$ cat config.mk
export PLATFORM = ihp-sg13g2
export DESIGN_NAME = arp_reply_gen
export DESIGN_NICKNAME = d
export VERILOG_FILES = /design/src/rtl/arp_pkg.sv /design/src/rtl/arp_cache.sv /design/src/rtl/arp_reply_gen.sv
export SDC_FILE = /design/constraint.sdc
export NUM_CORES = 1
export LEC_CHECK = 0
export BUFFER_PORTS_ARGS = -buffer_cell sg13g2_buf_2
export CAP_MARGIN = 30
export CORE_ASPECT_RATIO = 1.25
export CORE_MARGIN = 20
export CORE_UTILIZATION = 35
export CTS_CLUSTER_SIZE = 8
export DETAILED_ROUTE_END_ITERATION = 16
export SYNTH_ARGS = -nofsm -noshare
export SYNTH_HDL_FRONTEND = slang
export SYNTH_HIERARCHICAL = 1
export SYNTH_SLANG_ARGS = --single-unit
$ cat constraint.sdc
create_clock -name clk -period 2.1 [get_ports clk]
set_clock_uncertainty 0.2 [all_clocks]
set_input_delay 0 -clock clk [delete_from_list [all_inputs] [get_ports clk]]
set_output_delay 0 -clock clk [all_outputs]
set_load 0.05 [all_outputs]
$ cat src/rtl/arp_pkg.sv
// arp_pkg: shared ARP constants, FSM state encodings and the header check helper
// used by arp_reply_gen and arp_cache.
package arp_pkg;

   localparam logic [15:0] ARP_HTYPE_ETH    = 16'd1;
   localparam logic [15:0] ARP_PTYPE_IPV4   = 16'h0800;
   localparam logic [15:0] ETHERTYPE_ARP    = 16'h0806;
   localparam logic [15:0] ARP_OPER_REQUEST = 16'd1;
   localparam logic [15:0] ARP_OPER_REPLY   = 16'd2;
   localparam logic [7:0]  ARP_HLEN_ETH     = 8'd6;
   localparam logic [7:0]  ARP_PLEN_IPV4    = 8'd4;

   // Frame handler FSM encodings
   localparam logic [1:0] ST_IDLE  = 2'd0;
   localparam logic [1:0] ST_CHECK = 2'd1;
   localparam logic [1:0] ST_REPLY = 2'd2;

   // True for an IPv4-over-Ethernet ARP header
   function automatic logic arp_hdr_ok(input logic [15:0] htype,
                                       input logic [15:0] ptype,
                                       input logic [7:0]  hlen,
                                       input logic [7:0]  plen);
      return (htype == ARP_HTYPE_ETH) && (ptype == ARP_PTYPE_IPV4) &&
             (hlen == ARP_HLEN_ETH) && (plen == ARP_PLEN_IPV4);
   endfunction

endpackage

$ cat src/rtl/arp_cache.sv
// arp_cache: small fully-associative IP->MAC binding table.
//   wr_en_i/wr_ip_i/wr_mac_i : learn port; an existing IP is updated in place,
//                              otherwise the round-robin slot is replaced
//   lk_en_i/lk_ip_i          : accepted lookup request
//   lk_valid_o/lk_hit_o/lk_mac_o : registered response, one cycle after request
// Lookups see the table contents before any write in the same cycle.
module arp_cache #(
   parameter int unsigned CACHE_ENTRIES = 4
) (
   input  logic        clk,
   input  logic        rst_n,
   input  logic        wr_en_i,
   input  logic [31:0] wr_ip_i,
   input  logic [47:0] wr_mac_i,
   input  logic        lk_en_i,
   input  logic [31:0] lk_ip_i,
   output logic        lk_valid_o,
   output logic        lk_hit_o,
   output logic [47:0] lk_mac_o
);
   import arp_pkg::*;

   localparam int unsigned CACHE_PTR_WIDTH = $clog2(CACHE_ENTRIES);

   logic [31:0]                ip_q  [CACHE_ENTRIES];
   logic [47:0]                mac_q [CACHE_ENTRIES];
   logic [CACHE_ENTRIES-1:0]   vld_q;
   logic [CACHE_PTR_WIDTH-1:0] ptr_q;

   logic                       wr_match;
   logic [CACHE_PTR_WIDTH-1:0] wr_idx;
   logic                       lk_hit_d;
   logic [47:0]                lk_mac_d;
   logic                       resp_valid_q, resp_hit_q;
   logic [47:0]                resp_mac_q;

   always_comb begin
      wr_match = 1'b0;
      wr_idx   = ptr_q;
      for (int unsigned i = 0; i < CACHE_ENTRIES; i++) begin
         if (vld_q[i] && (ip_q[i] == wr_ip_i)) begin
            wr_match = 1'b1;
            wr_idx   = CACHE_PTR_WIDTH'(i);
         end
      end
   end

   always_comb begin
      lk_hit_d = 1'b0;
      lk_mac_d = '0;
      for (int unsigned i = 0; i < CACHE_ENTRIES; i++) begin
         if (vld_q[i] && (ip_q[i] == lk_ip_i)) begin
            lk_hit_d = 1'b1;
            lk_mac_d = mac_q[i];
         end
      end
   end

   always_ff @(posedge clk or negedge rst_n) begin
      if (!rst_n) begin
         vld_q <= '0;
         ptr_q <= '0;
         for (int unsigned i = 0; i < CACHE_ENTRIES; i++) begin
            ip_q[i]  <= '0;
            mac_q[i] <= '0;
         end
      end else if (wr_en_i) begin
         ip_q[wr_idx]  <= wr_ip_i;
         mac_q[wr_idx] <= wr_mac_i;
         vld_q[wr_idx] <= 1'b1;
         // Pointer only advances on a fresh allocation; power-of-two size wraps naturally
         if (!wr_match) ptr_q <= ptr_q + CACHE_PTR_WIDTH'(1);
      end
   end

   always_ff @(posedge clk or negedge rst_n) begin
      if (!rst_n) begin
         resp_valid_q <= 1'b0;
         resp_hit_q   <= 1'b0;
         resp_mac_q   <= '0;
      end else begin
         resp_valid_q <= lk_en_i;
         resp_hit_q   <= lk_en_i && lk_hit_d;
         resp_mac_q   <= lk_en_i ? lk_mac_d : '0;
      end
   end

   assign lk_valid_o = resp_valid_q;
   assign lk_hit_o   = resp_hit_q;
   assign lk_mac_o   = resp_mac_q;

endmodule

$ cat src/rtl/arp_reply_gen.sv
// arp_reply_gen: checks parsed ARP frames, builds replies to requests for the
// local IP and (optionally) learns sender bindings into a lookup cache.
//   s_frame_* / s_eth_* / s_arp_* : parsed frame from the ARP receiver
//   local_mac / local_ip          : this node's addresses (sampled in CHECK)
//   m_frame_* / m_eth_* / m_arp_* : reply frame to the ARP transmitter
//   lookup_req_* / lookup_resp_*  : IP->MAC query port for the IP tx path
//   stat_reply_sent / stat_frame_drop : single-cycle event pulses
// Optional feature: define ARP_CACHE_EN to build the cache; otherwise lookups
// always answer with a miss.
module arp_reply_gen #(
   parameter int unsigned CACHE_ENTRIES = 4
) (
   input  logic        clk,
   input  logic        rst_n,
   input  logic        s_frame_valid,
   output logic        s_frame_ready,
   input  logic [47:0] s_eth_dest_mac,
   input  logic [47:0] s_eth_src_mac,
   input  logic [15:0] s_eth_type,
   input  logic [15:0] s_arp_htype,
   input  logic [15:0] s_arp_ptype,
   input  logic [15:0] s_arp_oper,
   input  logic [7:0]  s_arp_hlen,
   input  logic [7:0]  s_arp_plen,
   input  logic [47:0] s_arp_sha,
   input  logic [47:0] s_arp_tha,
   input  logic [31:0] s_arp_spa,
   input  logic [31:0] s_arp_tpa,
   input  logic [47:0] local_mac,
   input  logic [31:0] local_ip,
   output logic        m_frame_valid,
   input  logic        m_frame_ready,
   output logic [47:0] m_eth_dest_mac,
   output logic [47:0] m_eth_src_mac,
   output logic [15:0] m_eth_type,
   output logic [15:0] m_arp_htype,
   output logic [15:0] m_arp_ptype,
   output logic [15:0] m_arp_oper,
   output logic [7:0]  m_arp_hlen,
   output logic [7:0]  m_arp_plen,
   output logic [47:0] m_arp_sha,
   output logic [47:0] m_arp_tha,
   output logic [31:0] m_arp_spa,
   output logic [31:0] m_arp_tpa,
   input  logic        lookup_req_valid,
   output logic        lookup_req_ready,
   input  logic [31:0] lookup_req_ip,
   output logic        lookup_resp_valid,
   output logic        lookup_resp_hit,
   output logic [47:0] lookup_resp_mac,
   output logic        stat_reply_sent,
   output logic        stat_frame_drop
);
   import arp_pkg::*;

   localparam int unsigned CACHE_PTR_WIDTH = $clog2(CACHE_ENTRIES);

   if ((CACHE_ENTRIES < 2) || (CACHE_ENTRIES > 16) ||
       ((32'd1 << CACHE_PTR_WIDTH) != CACHE_ENTRIES)) begin : g_bad_cfg
      $error("arp_reply_gen: CACHE_ENTRIES must be a power of two in 2..16");
   end

   logic [1:0]  state_q, state_d;
   logic        s_ready_q, lk_en_q;
   logic [15:0] req_htype_q, req_ptype_q, req_oper_q;
   logic [7:0]  req_hlen_q, req_plen_q;
   logic [47:0] req_sha_q;
   logic [31:0] req_spa_q, req_tpa_q;
   logic        accept, in_check, frame_ok, do_reply;

   // Ethernet header and target MAC of the request are not needed for the reply
   logic unused_rx;
   assign unused_rx = ^{s_eth_dest_mac, s_eth_src_mac, s_eth_type, s_arp_tha};

   assign accept   = s_ready_q && s_frame_valid;
   assign in_check = (state_q == ST_CHECK);
   assign frame_ok = arp_hdr_ok(req_htype_q, req_ptype_q, req_hlen_q, req_plen_q);
   assign do_reply = frame_ok && (req_oper_q == ARP_OPER_REQUEST) &&
                     (req_tpa_q == local_ip) && (local_ip != '0);

   always_comb begin
      state_d = state_q;
      case (state_q)
         ST_IDLE:  if (accept) state_d = ST_CHECK;
         ST_CHECK: state_d = do_reply ? ST_REPLY : ST_IDLE;
         ST_REPLY: if (m_frame_ready) state_d = ST_IDLE;
         default:  state_d = ST_IDLE;
      endcase
   end

   // Ready is registered so it stays low throughout reset and rises one clock later
   always_ff @(posedge clk or negedge rst_n) begin
      if (!rst_n) begin
         state_q   <= ST_IDLE;
         s_ready_q <= 1'b0;
         lk_en_q   <= 1'b0;
      end else begin
         state_q   <= state_d;
         s_ready_q <= (state_d == ST_IDLE);
         lk_en_q   <= 1'b1;
      end
   end

   always_ff @(posedge clk or negedge rst_n) begin
      if (!rst_n) begin
         req_htype_q <= '0;
         req_ptype_q <= '0;
         req_oper_q  <= '0;
         req_hlen_q  <= '0;
         req_plen_q  <= '0;
         req_sha_q   <= '0;
         req_spa_q   <= '0;
         req_tpa_q   <= '0;
      end else if (accept) begin
         req_htype_q <= s_arp_htype;
         req_ptype_q <= s_arp_ptype;
         req_oper_q  <= s_arp_oper;
         req_hlen_q  <= s_arp_hlen;
         req_plen_q  <= s_arp_plen;
         req_sha_q   <= s_arp_sha;
         req_spa_q   <= s_arp_spa;
         req_tpa_q   <= s_arp_tpa;
      end
   end

   always_ff @(posedge clk or negedge rst_n) begin
      if (!rst_n) begin
         m_eth_dest_mac <= '0;
         m_eth_src_mac  <= '0;
         m_eth_type     <= '0;
         m_arp_htype    <= '0;
         m_arp_ptype    <= '0;
         m_arp_oper     <= '0;
         m_arp_hlen     <= '0;
         m_arp_plen     <= '0;
         m_arp_sha      <= '0;
         m_arp_tha      <= '0;
         m_arp_spa      <= '0;
         m_arp_tpa      <= '0;
      end else if (in_check && do_reply) begin
         m_eth_dest_mac <= req_sha_q;
         m_eth_src_mac  <= local_mac;
         m_eth_type     <= ETHERTYPE_ARP;
         m_arp_htype    <= ARP_HTYPE_ETH;
         m_arp_ptype    <= ARP_PTYPE_IPV4;
         m_arp_oper     <= ARP_OPER_REPLY;
         m_arp_hlen     <= ARP_HLEN_ETH;
         m_arp_plen     <= ARP_PLEN_IPV4;
         m_arp_sha      <= local_mac;
         m_arp_tha      <= req_sha_q;
         m_arp_spa      <= local_ip;
         m_arp_tpa      <= req_spa_q;
      end
   end

   assign s_frame_ready   = s_ready_q;
   assign m_frame_valid   = (state_q == ST_REPLY);
   assign stat_reply_sent = m_frame_valid && m_frame_ready;
   assign stat_frame_drop = in_check && !do_reply;

`ifdef ARP_CACHE_EN
   logic learn;
   assign learn = in_check && frame_ok && (req_spa_q != '0) &&
                  ((req_oper_q == ARP_OPER_REQUEST) || (req_oper_q == ARP_OPER_REPLY));
   // Learning owns the table in its write cycle, so queries are held off then
   assign lookup_req_ready = lk_en_q && !learn;

   arp_cache #(
      .CACHE_ENTRIES(CACHE_ENTRIES)
   ) u_cache (
      .clk        (clk),
      .rst_n      (rst_n),
      .wr_en_i    (learn),
      .wr_ip_i    (req_spa_q),
      .wr_mac_i   (req_sha_q),
      .lk_en_i    (lookup_req_valid && lookup_req_ready),
      .lk_ip_i    (lookup_req_ip),
      .lk_valid_o (lookup_resp_valid),
      .lk_hit_o   (lookup_resp_hit),
      .lk_mac_o   (lookup_resp_mac)
   );
`else
   logic lk_valid_q;
   logic unused_lookup;
   assign unused_lookup = ^lookup_req_ip;

   always_ff @(posedge clk or negedge rst_n) begin
      if (!rst_n) lk_valid_q <= 1'b0;
      else        lk_valid_q <= lookup_req_valid && lk_en_q;
   end

   assign lookup_req_ready  = lk_en_q;
   assign lookup_resp_valid = lk_valid_q;
   assign lookup_resp_hit   = 1'b0;
   assign lookup_resp_mac   = '0;
`endif

endmodule

Yosys cells after proc, flatten, opt, wreduce, memory -nomap -nowiden
Cells that the tools add are included.
{"block": "word_totals", "ff_bits": 344, "input_bits": 453, "out_inout_bits": 391, "word_cells": 46}
{"block": "classes", "eq_ne": 8, "mux": 4, "reduce_logical": 15}
{"op": "$eq 16x1->1 const B", "n": 2}
{"op": "$eq 32x32->1", "n": 1}
{"op": "$reduce_bool 32->1", "n": 1}
{"op": "$eq 16x12->1 const B", "n": 1}
{"op": "$eq 8x3->1 const B", "n": 2}
{"op": "$logic_and 1x1->1", "n": 11}
{"op": "$mux 2", "n": 3}
{"op": "$pmux 2 s3", "n": 1}
{"op": "$logic_not 2->1", "n": 2}
{"op": "$eq 2x1->1 const B", "n": 1}
{"op": "$eq 2x2->1 const B", "n": 1}
{"op": "$logic_not 1->1", "n": 1}

Depth between registers and ports, before layout
Gate-level depths: netlist (run 1).
{"block": "logic_depth", "ltp_word": 10, "mapped_depth": 9, "depth_no_buf": 6}

Worst setup path before layout (run 1)
Ideal clock, no wire load.
{"block": "synth_timing", "path_kind": "flip-flop to flip-flop", "startpoint": "register req_tpa_q[15]", "endpoint": "register m_eth_dest_mac[0]", "setup_time_ps": 123, "arrival_ps": 1292, "required_ps": 1777, "setup_slack_ps": 485, "stages_incl_launch_ff": 10, "path_buffers": 3, "period_less_slack_ps": 1615, "cell_sequence": "dfrbpq_1 > xor2_1 > nor4_1 > nand4_1 > or4_1 > nor3_2 > buf_8 > buf_16 > buf_16 > mux2_1"}
{"block": "synth_between", "elab_chain_cells": 4}
{"element": "start: declaration", "line": "arp_reply_gen.sv:68", "source": "logic [31:0] req_spa_q, req_tpa_q;"}
{"element": "start signal: assignment", "line": "arp_reply_gen.sv:122", "source": "req_tpa_q <= s_arp_tpa;"}
{"element": "$eq 32x32->1", "line": "arp_reply_gen.sv:79", "source": "(req_tpa_q == local_ip) && (local_ip != '0);"}
{"element": "$logic_and 1x1->1", "line": "arp_reply_gen.sv:78", "source": "assign do_reply = frame_ok && (req_oper_q == ARP_OPER_REQUEST) &&"}
{"element": "$logic_and 1x1->1", "line": "arp_reply_gen.sv:79"}
{"element": "$logic_and 1x1->1", "line": "arp_reply_gen.sv:140", "source": "end else if (in_check && do_reply) begin"}
{"element": "end signal: assignment", "line": "arp_reply_gen.sv:141", "source": "m_eth_dest_mac <= req_sha_q;"}
{"element": "end: declaration", "line": "arp_reply_gen.sv:33", "source": "output logic [47:0] m_eth_dest_mac,"}
No other way between the ends.
A chain may end at the register's enable or synchronous reset.

Final worst setup path (run 1)
{"block": "layout_timing", "startpoint": "register req_htype_q[0]", "endpoint": "register m_eth_src_mac[34]"}
{"block": "layout_between", "elab_chain_cells": 8}
{"element": "start: declaration", "line": "arp_reply_gen.sv:65", "source": "logic [15:0] req_htype_q, req_ptype_q, req_oper_q;"}
{"element": "start signal: assignment", "line": "arp_reply_gen.sv:115", "source": "req_htype_q <= s_arp_htype;"}
{"element": "$eq 16x1->1", "line": "arp_pkg.sv:23", "source": "return (htype == ARP_HTYPE_ETH) && (ptype == ARP_PTYPE_IPV4) &&"}
{"element": "$logic_and 1x1->1 (2 in a row)", "line": "arp_pkg.sv:23"}
{"element": "$logic_and 1x1->1", "line": "arp_pkg.sv:24", "source": "(hlen == ARP_HLEN_ETH) && (plen == ARP_PLEN_IPV4);"}
{"element": "$logic_and 1x1->1 (2 in a row)", "line": "arp_reply_gen.sv:78"}
{"element": "$logic_and 1x1->1", "line": "arp_reply_gen.sv:79"}
{"element": "$logic_and 1x1->1", "line": "arp_reply_gen.sv:140"}
{"element": "end signal: assignment", "line": "arp_reply_gen.sv:142", "source": "m_eth_src_mac <= local_mac;"}
{"element": "end: declaration", "line": "arp_reply_gen.sv:34", "source": "output logic [47:0] m_eth_src_mac,"}
No other way between the ends.

==> impl_metrics.yaml, run 1 <==
run:
  drv_cap: 0
layout:
  antenna_cells: 0
  area_growth_pct: 43.7
  fillers: 3693
  stdcell_count: 1876
  nets: 2325
  layout-drive-gt1-share_pct: 34.0
  fin_util_pct: 51.1
  final_area_um2: 37900
logic_synthesis:
  yosysWarnings: 3
  synth.distinct_cells: 22
  synth_seq_cells: 342
  ys.flop_type: "dfrbpq_1"
  synth_most_common_cell: "dfrbpq_1"
  synth_top_area_cell: "dfrbpq_1"
  synth_top_area_share_pct: 63.6
  syn_inst: 1037
  syn_area_um2: 26300
  synth_area_leaders: "dfrbpq_1 (64%), mux2_1 (23%), buf_1 (6.7%)"
  avgSynthCellArea_um2: 25.4
  seq_area_frac_synth_pct: 63.6
  yosys-top-cells-count: "dfrbpq_1 (342), mux2_1 (332), buf_1 (244)"
global_routing:
  grt.overflow.total: 0
  grt_pass1_wl_um: 98200
  antenna_found_initial: 0
  grt_pass1_vias: 11504
  track_usage_pct: 8.85
  grt_max_degree: 9
sta:
  timing.fmax_mhz: 496
  worst_pin_slew_ns: 0.260
  slew_headroom_pct: 89.6
  fin_crit_ns: 2.02
  hold_violations: 0
  whs_ns: 0.0742
  setup_viol: 0
  drv_fanout: 0
  slew_viol_final: 0
  fin_crit_sh_pct: 96.0
drt:
  vias: 10360
  ant_nets: 0
  wl_per_cell_um: 37.0
  via_per_inst: 5.52
  drcViolationCount: 0
  wl_um: 69500
  dr.pass1.iters: 4
  initialDrtViolationCount: 624
worst_setup_path:
  worst_path_max_delay_cell: "or4_2"
  endpoint_kind: "flop"
  path_max_fanout: 8
  r2r-start: "req_htype_q[0]$_DFFE_PN0P_"
  worst-endpoint-arrival_ns: 1.97
  r2r_cells: 9
  worstSetupStartpointType: "flop"
  cpPeakStageDelay_ns: 0.31
  r2r-end: "m_eth_src_mac[34]$_DFFE_PN0P_"
  r2r_slack_ns: 0.08
  worstSetupPathType: "flop to flop"
  startpoint: "req_htype_q[0]$_DFFE_PN0P_"
  cp_common_cell: "buf_8"
  endpoint: "m_eth_src_mac[34]$_DFFE_PN0P_"
  path_cells: "inv_1, nor4_2, nand4_1, or4_2, nor3_2, buf_8, buf_8, buf_2, mux2_1"
  worstPathRequired_ns: 2.05
pwr:
  leakage_uw: 2.66
  power_density_nw_per_um2: 449
  ir_drop_mv: 4.62
placed_design:
  place_congestion: 0.627
  dp_hpwl_um: 51000
  placed_cell_area_um2: 30900
  placedCellCount: 1557
  port_buffers: 531
clock_tree:
  insertion_delay_ns: 0.27
  htree_num_levels: 3
  cts_root_buf: "buf_16"
  cts_buffers: 52
  clockBufferDepth: 3
  clock_sinks: 342
  cts_tree: "done"
  cts.clk_slew.worst_paths_ns: 0.02
floorplanning:
  io_pins: 844
  die_area_um2: 98900
  core_area_um2: 74000
  rows: 80
  dieWidth_um: 285
  floorplan.initialDensity_pct: 35.6
  tap_cells: 0
  fp.dieH_um: 347
status:
  status: "completed"
min_path:
  hold_class: "input pin to flop"
[worst max-delay path: cells and delay by family, from the launching register on]
| family | cells | cell delay (ns) |
|---|---|---|
| DFF | 1 | 0.19 |
| and+or+nand+nor | 4 | 0.86 |
| buffers and inverters | 4 | 0.44 |
| muxes | 1 | 0.19 |
[flip-flops by register name, summed over array words and instances, names as in the netlist, 32 cells and up]
register and count:
m_arp_spa 32, req_spa_q 32, req_sha_q 48, m_eth_src_mac 48, m_eth_dest_mac 48, req_tpa_q 32, m_arp_tpa 32
[layer usage]
| layer | routed length, um | part of all wire [%] | GRT usage (%) |
|---|---|---|---|
| Metal2 | 37000 | 53 | 22.1 |
| Metal3 | 30800 | 44 | 13.8 |
| Metal4 | 1770 | 2.5 | 0.349 |
| Metal5 | 0 | 0 | 0 |
[stage by stage]
step	TNS (ns)	total power (uW)	setup WS, ns
after CTS	0	17000	0.0156
final	0	17000	0.0842
after global placement	0	10800	0.0652
after detailed placement	0	10800	0.0497
after floorplan	0	10400	0.485
after global routing	-0.0991	17400	-0.0261
[what timing repair did]
item / in CTS / in global routing
gates resized for setup: 0 / 9
endpoints found under the setup margin: 0 / 88
hold buffers: 261 / 0
endpoints found under the hold margin: 287 / 0
setup buffers: 0 / 0
[worst min-delay path by stage]
stage / cells past startpoint / startpoint / end
floorplan: 1 / lookup_req_valid / lookup_resp_valid$_DFF_PN0_
global placement: 2 / lookup_req_valid / lookup_resp_valid$_DFF_PN0_
detailed placement: 2 / lookup_req_valid / lookup_resp_valid$_DFF_PN0_
CTS: 3 / lookup_req_valid / lookup_resp_valid$_DFF_PN0_
global route: 3 / local_mac[30] / m_eth_src_mac[30]$_DFFE_PN0P_
finish: 3 / lookup_req_valid / lookup_resp_valid$_DFF_PN0_
[where the power goes]
part           internal (uW)  total [uW]  switching [uW]
Combinational            813        1470             657
Clock                   3940        5880            1930
Sequential              9430        9640             207
Total                  14200       17000            2800
[placed cells by master (no fill, tap or decap), types with 15 or more instances in the layout]
cell type and instances:
buf_1 97, buf_16 57, buf_2 544, buf_8 15, dfrbpq_1 342, dlygate4sd3_1 261
mux2_1 332, nor4_1 25, tielo 120, xor2_1 32
[layout make-up]
class                   instances  area (um2)  share of cell area (%)
flip-flops and latches        342       16800                    44.3
repair buffers                924       10400                    27.4
multi-input cells             425        7240                    19.1
clock buffers                  57        2590                    6.83
tie cells                     121         878                    2.32
inverters                       6        32.7                  0.0863
clock inverters                 1        7.26                  0.0192
[kinds of logic after synthesis]
group	after synthesis	synth area share [%]
buf+inv	268	9.12
xor+xnor	32	1.76
other cells	2	0.0551
simple gates	57	2.27
flops	342	63.6
mux	336	23.2
No activity file was read; power rests on OpenSTA's default activity.
==> run 2, diff against run 1 <==
- clock period: 2.1 -> 2.4 ns (I/O delays scaled with it)
==> impl_metrics.yaml, run 2 (synthesized netlist as in run 1, its figures left out) <==
clock_tree:
  clockBufferDepth: 3
  cts_buffers: 52
  htree_num_levels: 3
  insertion_delay_ns: 0.28
  cts_root_buf: "buf_16"
  hold_buffers: 259
  cts_setup_buffers: 0
  cts_tree: "done"
  clock_sinks: 342
  post_cts_resized: 0
  cts.clk_slew.worst_paths_ns: 0.02
sta:
  setup_viol: 0
  fin_crit_ns: 2.20
  slew_headroom_pct: 87.4
  fin_crit_sh_pct: 91.6
  timing.fmax_mhz: 455
  slew_viol_final: 0
  fin_setup_tns_ns: 0
  drv_fanout: 0
  worst_pin_slew_ns: 0.316
  hold_violations: 0
  rsz0062_at_grt: "false"
floorplanning:
  fp.dieH_um: 347
  dieWidth_um: 285
  io_pins: 844
  tap_cells: 0
  die_area_um2: 98900
  floorplan.initialDensity_pct: 35.6
  rows: 80
  core_area_um2: 74000
drt:
  route.metal4.wl_um: 1730
  wl_metal3_um: 30600
  dr.pass1.iters: 4
  ant_nets: 0
  vias: 10282
  wl_um: 68600
  wl_per_cell_um: 36.8
  via_per_inst: 5.52
  metal2_length_um: 36300
  initialDrtViolationCount: 488
  drcViolationCount: 0
pwr:
  power_density_nw_per_um2: 396
  leakage_uw: 2.67
  ir_drop_mv: 7.66
layout:
  stdcell_count: 1864
  final_common_cell: "buf_2"
  area_growth_pct: 42.4
  final_cell_mix: "buf_2 (549), dfrbpq_1 (342), mux2_1 (332)"
  top_regs: "m_eth_dest_mac: 48 flops, m_eth_src_mac: 48 flops, req_sha_q: 48 flops"
  regArea_um2: 16800
  multiInputGateArea_um2: 7170
  nets: 2313
  fillers: 3741
  layout-drive-gt1-share_pct: 33.5
  antenna_cells: 0
worst_setup_path:
  cpPeakStageDelay_ns: 0.31
  path_max_fanout: 8
  worstPathRequired_ns: 2.35
  worstSetupStartpointType: "flop"
  path_cells: "inv_1, nor4_1, nand4_1, or4_2, nor3_2, buf_8, buf_2, buf_1, mux2_1"
  worstSetupPathType: "flop to flop"
  worst-endpoint-arrival_ns: 2.15
  endpoint_kind: "flop"
  worst_path_max_delay_cell: "or4_2"
global_routing:
  grt_max_degree: 9
  grt.overflow.total: 0
  track_usage_pct: 8.74
  grt_pass1_wl_um: 96800
  grt_pass1_vias: 11345
  antenna_found_initial: 0
placed_design:
  port_buffers: 531
  dp_hpwl_um: 50900
  placedCellCount: 1547
  place_congestion: 0.624
min_path:
  hold_class: "input pin to flop"
run:
  drv_cap: 0
status:
  status: "completed"
-- run 2: cell count changes in the layout (fill, tap and decap cells not counted) --
cell and delta:
nor4_1 +7, nor4_2 -7, dlygate4sd3_1 -2, buf_8 -10
buf_2 +5, buf_4 -1, buf_1 -4
-- run 2: power breakdown --
part	internal (uW)	total, uW	switching (uW)
clock	3450	5160	1710
combinational	700	1260	563
sequential	8250	8420	172
-- run 2: per-stage QoR --
step                      hold slack [ns]  utilization (%)  cell area [um2]  power, uW  setup WS (ns)
after floorplan                    -0.113                -            27200       9080          0.785
final                              0.0565             50.7            37500      14800          0.201
after global routing               0.0123             50.7            37500      15200         0.0530
after CTS                         0.00279             50.7            37500      14900          0.246
after global placement            -0.0450             41.5            30700       9420          0.246
after detailed placement          -0.0483             41.5            30700       9450          0.261
-- run 2: metal layers --
| metal | track usage (%) | vias to the layer above | part of all wire (%) |
|---|---|---|---|
| Metal5 | 0 | - | 0.0029 |
| Metal4 | 0.409 | 2 | 2.5 |
| Metal3 | 13.5 | 188 | 45 |
| Metal2 | 21.9 | 4905 | 53 |
| Metal1 | - | 5187 | - |
-- run 2: worst max-delay path: cells and delay by family (launching register included) --
kind	cells	cell delay (ns)
and+or+nand+nor	4	0.97
buffers and inverters	4	0.51
DFF	1	0.19
muxes	1	0.19
-- run 2: layout make-up --
cell class / count / area share (%)
inverter: 6 / 0.0871
clock inverter: 1 / 0.0193
clock buffer: 57 / 6.89
timing repair buffer: 912 / 26.9
multi-input combinational: 425 / 19.1
sequential: 342 / 44.7
tie: 121 / 2.34
-- run 2: worst paths after layout --
kind / startpoint / end / cells past startpoint / slack [ns]
setup / recovery: req_htype_q[0]$_DFFE_PN0P_ / m_eth_src_mac[43]$_DFFE_PN0P_ / 9 / 0.20
hold / removal: lookup_req_valid / lookup_resp_valid$_DFF_PN0_ / 3 / 0.06
setup reg to reg: req_htype_q[0]$_DFFE_PN0P_ / m_eth_src_mac[43]$_DFFE_PN0P_ / 9 / 0.20
hold reg to reg: lookup_req_ready$_DFF_PN0_ / lookup_resp_valid$_DFF_PN0_ / 1 / 0.07
max in group asynchronous: rst_n / m_eth_src_mac[33]$_DFFE_PN0P_ / 6 / 1.11
min in group asynchronous: rst_n / req_hlen_q[4]$_DFFE_PN0P_ / 2 / 0.10
==> run 3, diff against run 2 <==
- ABC_AREA: unset -> 1
==> impl_metrics.yaml, run 3 <==
worst_setup_path:
  worst-endpoint-arrival_ns: 1.94
  r2r_cells: 13
  worstPathRequired_ns: 2.37
  startpoint: "local_ip[24]"
  worst_path_max_delay_cell: "dlygate4sd3_1"
  r2r_slack_ns: 0.47
  endpoint_kind: "flop"
  path_cells: "dlygate4sd3_1, buf_2, nor2_1, nand2_1, nor2_1, nand2_1, nor2_2, nor3_1, nand3_1, buf_4, buf_1, buf_1, nand2_2, nand2_2"
  r2r-end: "m_eth_src_mac[24]$_DFFE_PN0P_"
  cpPeakStageDelay_ns: 0.36
  path_max_fanout: 8
  worstSetupStartpointType: "input pin"
  worstSetupPathType: "input pin to flop"
  r2r-start: "req_tpa_q[18]$_DFFE_PN0P_"
sta:
  fin_crit_ns: 1.97
  slew_viol_final: 0
  rsz0062_at_grt: "false"
  fin_crit_sh_pct: 82.3
  setup_viol: 0
  worst_pin_slew_ns: 0.296
  drv_fanout: 0
  hold_violations: 0
  timing.fmax_mhz: 506
  fin_setup_tns_ns: 0
  slew_headroom_pct: 88.2
floorplanning:
  floorplan.initialDensity_pct: 35.4
  die_area_um2: 112000
  rows: 86
  dieWidth_um: 303
  fp.dieH_um: 369
  io_pins: 844
  core_area_um2: 85400
  tap_cells: 0
pwr:
  total_power_uw: 15100
  leakage_uw: 3.15
  ir_drop_mv: 11.6
  power_density_nw_per_um2: 367
clock_tree:
  post_cts_resized: 0
  cts_buffers: 52
  cts_setup_buffers: 0
  clock_sinks: 342
  insertion_delay_ns: 0.29
  htree_num_levels: 3
  hold_buffers: 260
  cts.clk_slew.worst_paths_ns: 0.02
  cts_root_buf: "buf_16"
  cts_tree: "done"
  clockBufferDepth: 3
layout:
  antenna_cells: 0
  final_common_cell: "buf_2"
  top_regs: "m_eth_dest_mac: 48 flops, m_eth_src_mac: 48 flops, req_sha_q: 48 flops"
  final_cell_mix: "buf_2 (547), dfrbpq_1 (342), dlygate4sd3_1 (265)"
  multiInputGateArea_um2: 10100
  layout-drive-gt1-share_pct: 35.7
  fillers: 4647
  area_growth_pct: 36.1
  regArea_um2: 16800
  fin_util_pct: 48.2
  nets: 2923
logic_synthesis:
  syn_area_um2: 30200
  ys.flop_type: "dfrbpq_1"
  synth_top_area_share_pct: 55.4
  avgSynthCellArea_um2: 18.7
  synth_area_leaders: "dfrbpq_1 (55%), mux2_1 (9.8%), nand2_2 (8.0%)"
  synth_comb_area_leader: "simple AND/OR/NAND/NOR gates"
  muxShareOfSynthArea_pct: 9.84
  synth_seq_cells: 342
  synth_most_common_cell: "dfrbpq_1"
  syn_inst: 1619
  synth_compound_gate_area_share_pct: 0.360
  synth_top_area_cell: "dfrbpq_1"
  synthSimpleGateAreaFrac_pct: 21.2
  synthXorXnorAreaFrac_pct: 2.02
  yosysWarnings: 3
  yosys-top-cells-count: "dfrbpq_1 (342), buf_1 (262), nand2_2 (222)"
  synth.distinct_cells: 21
  seq_area_frac_synth_pct: 55.4
min_path:
  hold_class: "input pin to flop"
  hold_depth: 4
  hp-start: "s_frame_valid"
  min_to: "req_tpa_q[20]$_DFFE_PN0P_"
placed_design:
  port_buffers: 531
  place_congestion: 0.647
  dp_hpwl_um: 61300
global_routing:
  grt_pass1_vias: 14247
  grt_max_degree: 9
  grt_pass1_wl_um: 115000
  grt.overflow.total: 0
  track_usage_pct: 9.05
  antenna_found_initial: 0
status:
  status: "completed"
drt:
  drcViolationCount: 0
  vias: 13064
  wl_per_cell_um: 32.3
  wl_um: 79900
  ant_nets: 0
  dr.pass1.iters: 5
  initialDrtViolationCount: 557
  via_per_inst: 5.28
run:
  drv_cap: 0
==> run 3: cell count changes after synthesis, sizes merged, moves of 36 or more <==
cell   delta
nand2   +409
mux2    -172
nand3   +162
nor2    +125
inv      +43
buf      +36
==> run 3: worst max-delay path by stage <==
stage                                     end  slack (ns)  cells past startpoint
2_1_floorplan       m_arp_spa[26]$_DFFE_PN0P_        1.04                     13
3_3_place_gp    m_eth_src_mac[26]$_DFFE_PN0P_        0.43                     13
3_5_place_dp   m_eth_dest_mac[12]$_DFFE_PN0P_        0.44                     13
4_1_cts        m_eth_dest_mac[12]$_DFFE_PN0P_        0.40                     13
5_1_grt        m_eth_dest_mac[27]$_DFFE_PN0P_        0.26                     14
6_report        m_eth_src_mac[24]$_DFFE_PN0P_        0.43                     14
==> run 3: logic make-up after synthesis <==
group,Yosys count
other,2
multiplexers,164
flip-flops,342
AO/OA/AOI/OAI,12
buffers and inverters,347
AND/OR/NAND/NOR,710
XOR/XNOR,42
==> run 3: layer usage <==
| metal | GRT usage, % | wire length (um) |
|---|---|---|
| Metal3 | 15.8 | 38600 |
| Metal5 | 0 | 0 |
| Metal2 | 20.7 | 39900 |
| Metal4 | 0.194 | 1330 |
==> run 3: layout make-up <==
class	instances	share of cell area [%]
multi-input cells	928	24.5
clock inverters	1	0.0176
tie cells	121	2.13
clock buffers	57	6.28
flip-flops and latches	342	40.7
inverters	49	0.701
repair buffers	976	25.6
==> run 3: per-stage QoR <==
step           instance area, um2  instances  setup slack, ns  hold WS [ns]
2_1_floorplan               31100       1738             1.04        -0.121
3_3_place_gp                34200       2151            0.435       -0.0538
3_5_place_dp                34200       2151            0.437       -0.0476
4_1_cts                     41100       2469            0.401       0.00100
5_1_grt                     41200       2474            0.260      -0.00466
6_report                    41200       2474            0.426        0.0309
==> run 3: worst max-delay path: cells and delay by family <==
family        cells  cell delay, ns
buf+inv           5            1.08
simple gates      9            0.86
==> run 3: where the power goes <==
group | total [uW] | switching, uW | internal [uW]
logic | 1500 | 734 | 765
registers | 8430 | 187 | 8240
clock network | 5190 | 1740 | 3450
